===== src/rtl/nco_sweep_ctrl.sv =====
// Frequency-sweep scheduler for the NCO: steps the phase increment through a
// programmed ramp, applying each change only on an accumulator wrap.
module nco_sweep_ctrl #(
    parameter int               ACC_W       = 32,
    parameter int               DWELL_W     = 24,
    parameter logic [ACC_W-1:0] DEFAULT_INC = ACC_W'(159_072_862)
) (
    input  logic               bank1_3v3_xtal_in,
    input  logic               bank3_1v8_sys_rst,
    input  logic               cfg_valid,
    output logic               cfg_ready,
    input  logic [ACC_W-1:0]   cfg_start_inc,
    input  logic [ACC_W-1:0]   cfg_step_inc,
    input  logic [15:0]        cfg_num_steps,
    input  logic [DWELL_W-1:0] cfg_dwell,
    input  logic               cfg_loop,
    input  logic               abort,
    input  logic               nco_wrap,
    output logic [ACC_W-1:0]   phase_inc,
    output logic               inc_update,
    output logic [15:0]        step_idx,
    output logic               busy,
    output logic               done
);
    typedef enum logic [1:0] {IDLE, ARM, DWELL, STEP} state_t;

    state_t             state;
    logic [ACC_W-1:0]   start_inc;
    logic [ACC_W-1:0]   step_inc;
    logic [15:0]        last_idx;
    logic [DWELL_W-1:0] dwell_len;
    logic [DWELL_W-1:0] dwell_cnt;
    logic               loop_en;

    assign cfg_ready = (state == IDLE) && !abort && !bank3_1v8_sys_rst;
    assign busy      = (state != IDLE);

    always_ff @(posedge bank1_3v3_xtal_in) begin
        if (bank3_1v8_sys_rst) begin
            state      <= IDLE;
            phase_inc  <= DEFAULT_INC;
            step_idx   <= '0;
            inc_update <= 1'b0;
            done       <= 1'b0;
            start_inc  <= '0;
            step_inc   <= '0;
            last_idx   <= '0;
            dwell_len  <= DWELL_W'(1);
            dwell_cnt  <= '0;
            loop_en    <= 1'b0;
        end else begin
            inc_update <= 1'b0;
            done       <= 1'b0;
            case (state)
                IDLE: begin
                    if (cfg_valid && cfg_ready) begin
                        // Zero step count / dwell are folded to 1 here so the
                        // sweep states never need to special-case them.
                        start_inc <= cfg_start_inc;
                        step_inc  <= cfg_step_inc;
                        last_idx  <= (cfg_num_steps == 16'd0) ? 16'd0 : cfg_num_steps - 16'd1;
                        dwell_len <= (cfg_dwell == '0) ? DWELL_W'(1) : cfg_dwell;
                        loop_en   <= cfg_loop;
                        state     <= ARM;
                    end
                end
                ARM: begin
                    if (abort) begin
                        state <= IDLE;
                    end else if (nco_wrap) begin
                        phase_inc  <= start_inc;
                        step_idx   <= '0;
                        dwell_cnt  <= dwell_len;
                        inc_update <= 1'b1;
                        state      <= DWELL;
                    end
                end
                DWELL: begin
                    if (abort) begin
                        state <= IDLE;
                    end else if (dwell_cnt <= DWELL_W'(1)) begin
                        state <= STEP;
                    end else begin
                        dwell_cnt <= dwell_cnt - DWELL_W'(1);
                    end
                end
                STEP: begin
                    if (abort) begin
                        state <= IDLE;
                    end else if (step_idx == last_idx) begin
                        if (loop_en) begin
                            state <= ARM;
                        end else begin
                            done  <= 1'b1;
                            state <= IDLE;
                        end
                    end else if (nco_wrap) begin
                        // Modulo add: overflow is the programmer's concern.
                        phase_inc  <= phase_inc + step_inc;
                        step_idx   <= step_idx + 16'd1;
                        dwell_cnt  <= dwell_len;
                        inc_update <= 1'b1;
                        state      <= DWELL;
                    end
                end
                default: state <= IDLE;
            endcase
        end
    end
endmodule


===== config.mk =====
export PLATFORM = ihp-sg13g2
export DESIGN_NAME = nco_sweep_ctrl
export DESIGN_NICKNAME = d
export VERILOG_FILES = /design/src/rtl/nco_sweep_ctrl.sv
export SDC_FILE = /design/constraint.sdc
export NUM_CORES = 1
export LEC_CHECK = 0
export BUFFER_PORTS_ARGS = -buffer_cell sg13g2_buf_4
export CAP_MARGIN = 20
export CORE_ASPECT_RATIO = 2
export CORE_UTILIZATION = 40
export DETAILED_ROUTE_END_ITERATION = 10
export SETUP_SLACK_MARGIN = 0.1
export SYNTH_ARGS = -nofsm -noshare
export SYNTH_HDL_FRONTEND = slang
export SYNTH_SLANG_ARGS = --single-unit
export TNS_END_PERCENT = 1

===== constraint.sdc =====
create_clock -name bank1_3v3_xtal_in -period 4.5 [get_ports bank1_3v3_xtal_in]
set_clock_uncertainty 0.15 [all_clocks]
set_input_delay 1.125 -clock bank1_3v3_xtal_in [delete_from_list [all_inputs] [get_ports bank1_3v3_xtal_in]]
set_output_delay 1.125 -clock bank1_3v3_xtal_in [all_outputs]
set_load 0.03 [all_outputs]

**After elaboration in Yosys (flattened, before gate mapping)**

Cells that the tools add are included.
Widths: inputs -> output; s select.

- Register bits after elaboration: 181
- Input port bits: 110
- Output and inout port bits: 52
- Word-level logic and storage cells: 83

- $add $sub $neg: 4
- Order comparisons: 1
- Equal/unequal tests: 13
- Multiplexer cells: 36
- Bitwise gates (word level): 2
- Reductions and logical operators: 16

Operators by type and width:

| kind | count |
|---|---|
| $mux 24 | 7 |
| $mux 32 | 5 |
| $mux 16 | 6 |
| $pmux 24 s3 | 1 |
| $pmux 32 s2 | 1 |
| $add 32x32->32 | 1 |
| $pmux 16 s2 | 1 |
| $le 24x1->1 const B | 1 |
| $logic_not 24->1 | 1 |
| $sub 24x1->24 const B | 1 |
| $add 16x1->16 const B | 1 |
| $eq 16x16->1 | 1 |
| $logic_not 16->1 | 1 |
| $sub 16x1->16 const B | 1 |
| $mux 2 | 7 |
| $ne 2x2->1 const B | 7 |
| $reduce_and 6->1 | 2 |
| $pmux 2 s4 | 1 |
| $mux 1 | 6 |
| $eq 2x2->1 const B | 2 |
| $reduce_and 2->1 | 2 |
| $reduce_bool 2->1 | 2 |
| $reduce_or 4->1 | 1 |
| $logic_and 1x1->1 | 3 |
| 8 further kinds | 10 |

**Depth between registers and ports, before layout**

Gate-level depths: netlist of run 1.

- Depth after elaboration: 6
- Gate-level depth with buffers: 14
- Mapped depth without buffers: 13

**Worst setup path after synthesis of run 1**

Ideal clock, no wire load.

- Path type: input port to flip-flop
- Start point: input cfg_num_steps[0]
- End point: register last_idx[10]
- Setup time: 0.124 ns
- Arrival: 2.690 ns
- Data required time: 4.226 ns
- Setup slack: 1.536 ns
- Cell stages on the path: 14
- Buffers on the path: 1
- Cell sequence: nor4_1 > nor2b_1 > nor2b_1 > nor2b_1 > nand2b_1 > nor3_2 > nand2b_2 > nor3_2 > nand2b_1 > nor2_2 > a21oi_2 > buf_4 > a22oi_1 > nor2_1

- Longest elaborated chain between the ends: 2
- Elaborated cells on any way between the ends: 3
- Those cells by class: add/sub (1); mux (1); reduce/logical (1)

Ends and longest elaborated chain:

| what | line | text |
|---|---|---|
| start, declared | 14 | `input logic [15:0] cfg_num_steps,` |
| $sub 16x1->16 or $logic_not 16->1 (tied branches) | 61 | `last_idx <= (cfg_num_steps == 16'd0) ? 16'd0 : cfg_num_steps - 16'd1;` |
| $mux 16 * | 61 |  |
| end signal, assigned | 61 |  |
| end, declared | 30 | `logic [15:0] last_idx;` |

Every way passes the cells marked *; elsewhere a longest branch is shown, timed or not.
A chain may end at the register's enable or synchronous reset.

**Worst setup path after layout of run 1**

- Start point: input cfg_num_steps[0]
- End point: register last_idx[7]

Same word-level chain as after synthesis.

==> impl_metrics.env, run 1 <==
export IMPL_vias=9511
export IMPL_period_minus_slack_ps=3080
export IMPL_worstPathArrival_ps=3100
export IMPL_status="finished with violations"
export IMPL_max_cap_violations=0
export IMPL_place_congestion=0.513
export IMPL_reg2reg_slack_ps=1750
export IMPL_cts_tree="built"
export IMPL_cts_sinks=181
export IMPL_hp_start="dwell_len[14]"
export IMPL_fmax_mhz=325
export IMPL_synth_top_cell_area_share_pct=46.8
export IMPL_nets=1790
export IMPL_worstSkewPairLatency_ps=300
export IMPL_fillCellCount=2738
export IMPL_cp_max_fo=8
export IMPL_min_path_cells=2
export IMPL_grt_overflow=0
export IMPL_r2r_start="phase_inc[12]"
export IMPL_first_pass_iters=4
export IMPL_critical_path_class="in2reg"
export IMPL_antenna_found_initial=0
export IMPL_yosysUniqueCellTypes=36
export IMPL_power_frac_seq_pct=47.5
export IMPL_cts_resized=0
export IMPL_syn_area_um2=18900
export IMPL_r2r_end="phase_inc[30]"
export IMPL_cts_root_buf="buf_16"
export IMPL_syn_to_final_growth_pct=30.9
export IMPL_grt_pass1_wl_mm=63.8
export IMPL_power_switching_mw=0.792
export IMPL_worst_pin_slew_ps=865
export IMPL_violations="max-fanout violations"
export IMPL_hold_path_class="reg2reg"
export IMPL_syn_inst=1283
export IMPL_final_cells=1689
export IMPL_hpwl_mm=32.4
export IMPL_max_slew_margin_pct=65.5
export IMPL_core_um2=47000
export IMPL_hold_viol=0
export IMPL_rr_worst_depth=13
export IMPL_numCtsBuffers=49
export IMPL_powerDensity_nw_per_um2=190
export IMPL_die_h_um=343
export IMPL_grt_setup_unrepaired="false"
export IMPL_final_common_cell="nand2_1"
export IMPL_synth_area_top_cells="dfrbpq_1 47%, nand2_1 9.2%, a21oi_1 7.0%"
export IMPL_timing_hold_ws_ps=144
export IMPL_ctsHtreeMaxLevel=5
export IMPL_swShare_pct=16.8
export IMPL_nWellTaps=0
export IMPL_slew_violations=0
export IMPL_finalWirelength_mm=40.5
export IMPL_avgSynthCellArea_um2=14.8
export IMPL_endpoint_kind="register"
export IMPL_drt_first_iter_violations=617
export IMPL_crit_start="cfg_num_steps[0]"
export IMPL_start_util_pct=40.3
export IMPL_clkTransAtPathRegs_ps=20
export IMPL_p_int_mw=3.92
export IMPL_place_inst=1629
export IMPL_finalSetupViolations=0
export IMPL_crit_required_ps=4520
export IMPL_fin_setup_tns_ps=0
export IMPL_comb_power_share_pct=5.9
export IMPL_drive_gt1_share_pct=13.3
export IMPL_numPortBuffers=161
export IMPL_cts_setup_buffers=0
export IMPL_vdd_drop_max_uv=3080
export IMPL_start_kind="primary input"
export IMPL_hold_buffers=0
export IMPL_drt_drc_violations_left=0
export IMPL_first_global_vias=9530
export IMPL_placed_cell_area_um2=22500
export IMPL_hold_end="dwell_len[14]"
export IMPL_rows=81
export IMPL_viasPerCell=5.63
export IMPL_final_area_um2=24800
export IMPL_yosys_warnings=1
export IMPL_grt_max_degree=17
export IMPL_grt_usage_pct=8.51
export IMPL_ios=162
export IMPL_drv_fanout=1
export IMPL_fp_dieW_um=189
export IMPL_ys_seq_area_share_pct=46.8
export IMPL_power_frac_clock_pct=46.6
export IMPL_ant_nets=0
export IMPL_yosysTopAreaCell="dfrbpq_1"
export IMPL_layout_common_cells="240 x nand2_1, 181 x dfrbpq_1, 181 x tiehi, 161 x buf_4, 146 x a21oi_1"
export IMPL_n_antenna_cell=0
export IMPL_fin_crit_sh_pct=68.4
export IMPL_p_leak_nw=1530
export IMPL_ys_ff_latch=181
export IMPL_ctsLongestPathBuffers=3
export IMPL_post_drt_wl_per_cell_um=24.0
export IMPL_die_area_um2=64700
-- cell families after synthesis --
| group | synth area share (%) |
|---|---|
| AO/OA/AOI/OAI | 17.8 |
| XOR/XNOR | 5.59 |
| buffers and inverters | 5.39 |
| AND/OR/NAND/NOR | 22.9 |
| flip-flops | 46.8 |
| multiplexers | 1.45 |
| other | 0.0383 |
-- metal layers --
metal / track usage, % / wire length, µm
Metal3: 12.5 / 16600
Metal5: 0 / 0
Metal2: 22.6 / 23000
Metal4: 0.110 / 827
-- layout make-up --
class,count,area (µm²),area share [%]
Clock inverter,11,59.9,0.241
Inverter,35,191,0.768
Timing Repair Buffer,266,3100,12.5
Multi-Input combinational cell,966,9050,36.5
Clock buffer,49,2220,8.96
Sequential cell,181,8870,35.7
Tie cell,181,1310,5.30
-- worst max-delay path by stage --
stage              endpoint  cells past startpoint  slack, ps
5_1_grt         last_idx[7]                     15       1180
2_1_floorplan  last_idx[10]                     14       1540
3_5_place_dp    last_idx[7]                     15       1100
3_3_place_gp    last_idx[4]                     15       1170
6_report        last_idx[7]                     15       1420
4_1_cts         last_idx[7]                     15       1430
-- cells in the mapped netlist --
| library cell | number |
|---|---|
| nand3_1 | 16 |
| nor3_1 | 32 |
| nand2b_1 | 36 |
| nand4_1 | 16 |
| a22oi_1 | 64 |
| or3_1 | 1 |
| buf_1 | 87 |
| nand2_2 | 1 |
| buf_2 | 3 |
| mux2_1 | 14 |
| nor2_2 | 3 |
| tiehi | 1 |
| xnor2_1 | 53 |
| and2_1 | 17 |
| nor2_1 | 112 |
| or4_1 | 2 |
| a21oi_2 | 2 |
| nand3b_1 | 1 |
| nand2b_2 | 2 |
| o21ai_1 | 105 |
| nand2_1 | 240 |
| and4_1 | 1 |
| or2_1 | 14 |
| mux2_2 | 1 |
| xor2_1 | 20 |
| nor2b_1 | 18 |
| inv_1 | 35 |
| dfrbpq_1 | 181 |
| nor3_2 | 3 |
| a21oi_1 | 146 |
| buf_4 | 7 |
| nor4_1 | 13 |
| and3_1 | 6 |
| a21o_1 | 13 |
| buf_8 | 3 |
| a221oi_1 | 14 |
-- stage by stage --
step	power (mW)	utilization [%]	setup slack [ps]
2_1_floorplan	2.41	-	1540
3_3_place_gp	2.53	47.9	1170
3_5_place_dp	2.53	47.9	1100
4_1_cts	4.74	52.7	1430
5_1_grt	4.85	52.7	1180
6_report	4.72	52.7	1420
-- registers in the layout (all words and copies together), names as in the netlist, 2 cells and up --
register / cells
phase_inc: 32
start_inc: 32
step_inc: 32
dwell_cnt: 24
dwell_len: 24
last_idx: 16
step_idx: 16
state: 2
-- critical path, cell delays in order --
cell	delay (ps)
buf_4	70
nor4_1	240
nor2b_1	180
nor2b_1	150
nor2b_1	160
nand2b_1	130
nor3_2	140
nand2b_2	110
nor3_2	120
nand2b_1	110
nor2_2	100
a21oi_2	130
buf_1	170
a22oi_1	110
nor2_1	50
-- power groups by stage --
stage | sequential [mW] | combinational (mW) | clock (mW)
finish | 2.24 | 0.276 | 2.20
global route | 2.25 | 0.309 | 2.30
detailed placement | 2.26 | 0.275 | 0
CTS | 2.24 | 0.276 | 2.22
floorplan | 2.25 | 0.160 | 0
global placement | 2.26 | 0.272 | 0
Power figures use the tool's default switching activity.
==> run 2, diff against run 1 <==
==> constraint.sdc (replaced) <==
create_clock -name bank1_3v3_xtal_in -period 2.8 [get_ports bank1_3v3_xtal_in]
set_clock_uncertainty 0.15 [all_clocks]
set_input_delay 0.7 -clock bank1_3v3_xtal_in [delete_from_list [all_inputs] [get_ports bank1_3v3_xtal_in]]
set_output_delay 0.7 -clock bank1_3v3_xtal_in [all_outputs]
set_load 0.03 [all_outputs]
==> run 2 against run 1 <==
Net effect: the run still ends with max-fanout violations unresolved; sequential power is 61% higher; core utilization grew 0.46 points; via count rose by 2.8%; first-iteration DRC count is 5.0% lower.
==> impl_metrics.env, run 2 (synthesized netlist as in run 1, its figures left out) <==
export IMPL_antenna_found_initial=0
export IMPL_grt_overflow=0
export IMPL_n_antenna_cell=0
export IMPL_ios=162
export IMPL_slew_violations=0
export IMPL_p_int_mw=6.31
export IMPL_nWellTaps=0
export IMPL_final_area_um2=25000
export IMPL_worstSkewPairLatency_ps=300
export IMPL_drt_first_iter_violations=586
export IMPL_layout_common_cells="240 x nand2_1, 181 x dfrbpq_1, 181 x tiehi, 164 x buf_4, 146 x a21oi_1"
export IMPL_cp_max_fo=6
export IMPL_clkTransAtPathRegs_ps=20
export IMPL_hold_path_class="reg2reg"
export IMPL_hpwl_mm=33.4
export IMPL_fin_setup_tns_ps=0
export IMPL_drt_drc_violations_left=0
export IMPL_power_switching_mw=1.28
export IMPL_hold_viol=0
export IMPL_fin_util_pct=53.2
export IMPL_cts_root_buf="buf_16"
export IMPL_grt_setup_unrepaired="true"
export IMPL_endpoint_kind="register"
export IMPL_fillCellCount=2734
export IMPL_fmax_mhz=397
export IMPL_placed_cell_area_um2=22700
export IMPL_cts_tree="built"
export IMPL_violations="max-fanout violations"
export IMPL_powerDensity_nw_per_um2=303
export IMPL_path_buf_inv=2
export IMPL_finalSetupViolations=0
export IMPL_first_global_vias=9629
export IMPL_core_um2=47000
export IMPL_ant_nets=0
export IMPL_seq_area_um2=8870
export IMPL_worst_pin_slew_ps=411
export IMPL_numPortBuffers=161
export IMPL_hold_buffers=0
export IMPL_final_common_cell="nand2_1"
export IMPL_ctsLongestPathBuffers=3
export IMPL_grt_pass1_wl_mm=65.4
export IMPL_use_metal3_pct=12.3
export IMPL_viasPerCell=5.72
export IMPL_slowest_stage="dfrbpq_1"
export IMPL_drv_fanout=1
export IMPL_finalWirelength_mm=42.1
export IMPL_comb_power_share_pct=6.0
export IMPL_drive_gt1_share_pct=13.9
export IMPL_nets=1809
export IMPL_status="finished with violations"
export IMPL_metal2Wirelength_mm=24.2
export IMPL_worstPathArrival_ps=2550
export IMPL_multi_input_area_um2=9060
export IMPL_crit_family="compound AO/OA/AOI/OAI gates"
export IMPL_die_h_um=343
export IMPL_max_slew_margin_pct=83.6
export IMPL_pre_cts_slack_ps=-43.2
export IMPL_crit_required_ps=2830
export IMPL_layout_setup_ws_ps=281
export IMPL_max_cap_violations=0
export IMPL_rows=81
export IMPL_cts_sinks=181
export IMPL_crit_top_cell="nand4_1"
export IMPL_fp_dieW_um=189
export IMPL_worstPathCellList="xnor2_1 -> nor2_2 -> a221oi_1 -> o21ai_1 -> buf_2 -> o21ai_1 -> buf_1 -> nand4_1 -> nand4_1 -> nand4_1 -> a221oi_1 -> nand2b_2 -> xnor2_1 -> mux2_1 -> a21o_1"
export IMPL_vdd_drop_max_uv=6160
export IMPL_globalRoutemetal4Util_pct=0.0138
export IMPL_vias=9773
export IMPL_critical_path_class="reg2reg"
export IMPL_top_regs="phase_inc (32), start_inc (32), step_inc (32)"
export IMPL_start_util_pct=40.3
export IMPL_metal4_length_mm=1.11
export IMPL_grt_busiest_layer="Metal2"
export IMPL_die_area_um2=64700
export IMPL_swShare_pct=16.8
export IMPL_p_leak_nw=1520
export IMPL_first_pass_iters=5
export IMPL_numCtsBuffers=49
export IMPL_place_congestion=0.516
export IMPL_ctsHtreeMaxLevel=5
export IMPL_grt_max_degree=17
export IMPL_start_kind="register"
export IMPL_slowest_delay_ps=240
export IMPL_period_minus_slack_ps=2520
export IMPL_grt_usage_pct=8.82
export IMPL_power_frac_seq_pct=47.5
export IMPL_wl_metal3_mm=16.8
export IMPL_metal2_usage_pct=24.3
export IMPL_syn_to_final_growth_pct=32.1
export IMPL_post_drt_wl_per_cell_um=24.7
export IMPL_power_frac_clock_pct=46.5
export IMPL_fin_crit_sh_pct=90.0
## run 2: power by group through the flow
stage	logic, mW	registers [mW]	clock network, mW
2_1_floorplan	0.258	3.62	0
3_3_place_gp	0.448	3.63	0
3_5_place_dp	0.453	3.63	0
4_1_cts	0.456	3.60	3.57
5_1_grt	0.507	3.61	3.69
6_report	0.457	3.60	3.53
## run 2: metal layers
metal	share of wire, %	vias to the layer above
Metal1	-	5182
Metal5	0	-
Metal3	40	211
Metal4	2.6	0
Metal2	57	4380
## run 2: cell type report
| cell class | count | share of cell area, % |
|---|---|---|
| Multi-Input combinational cell | 966 | 36.2 |
| Sequential cell | 181 | 35.4 |
| Clock buffer | 49 | 8.88 |
| Clock inverter | 11 | 0.239 |
| Tie cell | 181 | 5.25 |
| Timing Repair Buffer | 285 | 13.2 |
| Inverter | 35 | 0.761 |
## run 2: worst min-delay path: cells and delay by family (launching register included)
kind	cells	cell delay [ps]
DFF	1	170
AOI/OAI and AO/OA	1	50
and+or+nand+nor	1	40
## run 2: repair_timing
item                                    in CTS  in global routing
endpoints found under the setup margin       0                 11
resized for setup                            0                  1
setup buffers                                0                  2
## run 2: path summary, 6_finish.rpt
| path | startpoint | to | slack [ps] | cells after the start |
|---|---|---|---|---|
| hold reg to reg | start_inc[19] | start_inc[19] | 150 | 2 |
| setup / recovery | phase_inc[8] | phase_inc[30] | 280 | 15 |
| setup reg to reg | phase_inc[8] | phase_inc[30] | 280 | 15 |
| hold / removal | start_inc[19] | start_inc[19] | 150 | 2 |
## run 2: metrics by stage
stage          power [mW]  hold slack, ps  std cells
6_report             7.59             145       1708
5_1_grt              7.81             165       1708
4_1_cts              7.63             149       1706
3_5_place_dp         4.08             142       1646
3_3_place_gp         4.07             138       1646
2_1_floorplan        3.88             125       1463
==> run 3, diff against run 2 <==
--- a/config.mk
+++ b/config.mk
@@ -10,7 +10,8 @@
 export CORE_ASPECT_RATIO = 2
 export CORE_UTILIZATION = 40
 export DETAILED_ROUTE_END_ITERATION = 10
-export SETUP_SLACK_MARGIN = 0.1
+export RECOVER_POWER = 100
+export SETUP_SLACK_MARGIN = 0.05
 export SYNTH_ARGS = -nofsm -noshare
 export SYNTH_HDL_FRONTEND = slang
 export SYNTH_SLANG_ARGS = --single-unit
==> run 3 against run 2 <==
Net effect: the run still ends with max-fanout violations unresolved; power decreased by 0.20%; combinational power down 4%; global-route usage did not move; non-clock buffer count unchanged; via count decreased by 0.28%; worst hold slack got worse by 0.74 ps.
==> impl_metrics.env, run 3 (synthesized netlist as in run 1, its figures left out) <==
export IMPL_powerDensity_nw_per_um2=309
export IMPL_path_buf_inv=2
export IMPL_ios=162
export IMPL_r2r_start="phase_inc[8]"
export IMPL_viasPerCell=5.71
export IMPL_ctsLongestPathBuffers=3
export IMPL_cts_root_buf="buf_16"
export IMPL_placed_cell_area_um2=22700
export IMPL_grt_usage_pct=8.82
export IMPL_place_congestion=0.516
export IMPL_comb_power_share_pct=5.8
export IMPL_endpoint_kind="register"
export IMPL_hold_path_class="reg2reg"
export IMPL_die_h_um=343
export IMPL_nWellTaps=0
export IMPL_syn_to_final_growth_pct=29.5
export IMPL_cts_tree="built"
export IMPL_swShare_pct=16.8
export IMPL_slowest_delay_ps=240
export IMPL_period_minus_slack_ps=2550
export IMPL_slew_violations=0
export IMPL_drv_fanout=1
export IMPL_fp_dieW_um=189
export IMPL_cp_max_fo=6
export IMPL_start_kind="register"
export IMPL_worstSkewPairLatency_ps=300
export IMPL_antenna_found_initial=0
export IMPL_hp_start="dwell_len[10]"
export IMPL_first_pass_iters=5
export IMPL_hold_viol=0
export IMPL_worstPathCellList="xnor2_1 -> nor2_1 -> a221oi_1 -> o21ai_1 -> buf_1 -> o21ai_1 -> buf_1 -> nand4_1 -> nand4_1 -> nand4_1 -> a221oi_1 -> nand2b_1 -> xnor2_1 -> mux2_1 -> a21o_1"
export IMPL_wl_metal3_mm=16.8
export IMPL_power_switching_mw=1.27
export IMPL_power_frac_clock_pct=46.6
export IMPL_final_area_um2=24500
export IMPL_core_um2=47000
export IMPL_start_util_pct=40.3
export IMPL_finalSetupViolations=0
export IMPL_crit_family="compound AO/OA/AOI/OAI gates"
export IMPL_crit_top_cell="nand4_1"
export IMPL_hpwl_mm=33.4
export IMPL_fmax_mhz=393
export IMPL_crit_required_ps=2830
export IMPL_ctsHtreeMaxLevel=5
export IMPL_layout_common_cells="240 x nand2_1, 181 x dfrbpq_1, 181 x tiehi, 177 x buf_1, 148 x a21oi_1"
export IMPL_grt_overflow=0
export IMPL_numPortBuffers=161
export IMPL_drive_gt1_share_pct=9.60
export IMPL_first_global_vias=9629
export IMPL_status="finished with violations"
export IMPL_grt_pass1_wl_mm=65.4
export IMPL_die_area_um2=64700
export IMPL_drt_first_iter_violations=593
export IMPL_max_slew_margin_pct=83.8
export IMPL_post_drt_wl_per_cell_um=24.7
export IMPL_final_common_cell="nand2_1"
export IMPL_nets=1809
export IMPL_worstPathArrival_ps=2570
export IMPL_power_frac_seq_pct=47.6
export IMPL_n_antenna_cell=0
export IMPL_slowest_stage="dfrbpq_1"
export IMPL_ant_nets=0
export IMPL_cts_sinks=181
export IMPL_worst_pin_slew_ps=406
export IMPL_critical_path_class="reg2reg"
export IMPL_max_cap_violations=0
export IMPL_drt_drc_violations_left=0
export IMPL_vias=9746
export IMPL_finalWirelength_mm=42.1
export IMPL_crit_start="phase_inc[8]"
export IMPL_final_cells=1708
export IMPL_fin_setup_tns_ps=0
export IMPL_timing_hold_ws_ps=145
export IMPL_grt_max_degree=17
export IMPL_p_leak_nw=1530
export IMPL_grt_setup_unrepaired="false"
export IMPL_finalPower_mw=7.58
export IMPL_numCtsBuffers=49
export IMPL_p_int_mw=6.30
export IMPL_clkTransAtPathRegs_ps=20
export IMPL_top_regs="phase_inc (32), start_inc (32), step_inc (32)"
export IMPL_metal2Wirelength_mm=24.1
export IMPL_place_inst=1646
export IMPL_vdd_drop_max_uv=6130
export IMPL_fin_crit_sh_pct=90.9
export IMPL_violations="max-fanout violations"
export IMPL_rows=81
export IMPL_metal4_length_mm=1.22
==> run 3: cell types whose count changed in the layout (fill, tap and decap cells not counted), moves of 2 or more <==
cell,delta
a21oi_2,-2
buf_1,+67
buf_2,-9
a21oi_1,+2
buf_4,-56
buf_8,-2
==> run 3: worst paths after layout <==
kind / end / slack [ps] / cells past startpoint
max reg2reg: phase_inc[30] / 250 / 15
min reg2reg: dwell_len[10] / 140 / 2
max: phase_inc[30] / 250 / 15
min: dwell_len[10] / 140 / 2
==> run 3: what timing repair did <==
| action | 4_1_cts | 5_1_grt |
|---|---|---|
| gates resized for setup | 0 | 0 |
| setup buffers | 0 | 2 |
| hold buffers | 0 | 0 |
| setup endpoints to repair | 0 | 2 |
==> run 3: metal layers <==
metal	share of wire, %	vias up	track usage, %
Metal5	0	-	0
Metal4	2.9	0	0.0138
Metal3	40	205	12.3
Metal2	57	4355	24.3
Metal1	-	5186	-
==> run 3: worst register-to-register path: cells and delay by family, from the launching register on <==
| family | cells | stage delay, ps |
|---|---|---|
| xor+xnor | 2 | 250 |
| compound gates | 5 | 740 |
| buf+inv | 2 | 240 |
| mux | 1 | 180 |
| simple gates | 5 | 610 |
| flops | 1 | 240 |
==> run 3: per-stage QoR <==
| step | setup WS (ps) | util (%) |
|---|---|---|
| after floorplan | 261 | - |
| after global placement | 17.1 | 48.3 |
| after detailed placement | -43.2 | 48.3 |
| after CTS | 175 | 53.1 |
| after global routing | 54.1 | 52.2 |
| final | 255 | 52.2 |
==> run 3: layout make-up <==
type,instances,area [µm²]
clock buffers,49,2220
fillers,2787,22500
multi-input cells,966,9020
clock inverters,11,59.9
repair buffers,285,2850
inverters,35,191
flip-flops and latches,181,8870
tie cells,181,1310
==> run 3: power by group through the flow <==
stage / logic (mW) / clock network [mW] / registers, mW
2_1_floorplan: 0.258 / 0 / 3.62
3_3_place_gp: 0.448 / 0 / 3.63
3_5_place_dp: 0.453 / 0 / 3.63
4_1_cts: 0.456 / 3.57 / 3.60
5_1_grt: 0.491 / 3.69 / 3.61
6_report: 0.441 / 3.53 / 3.60
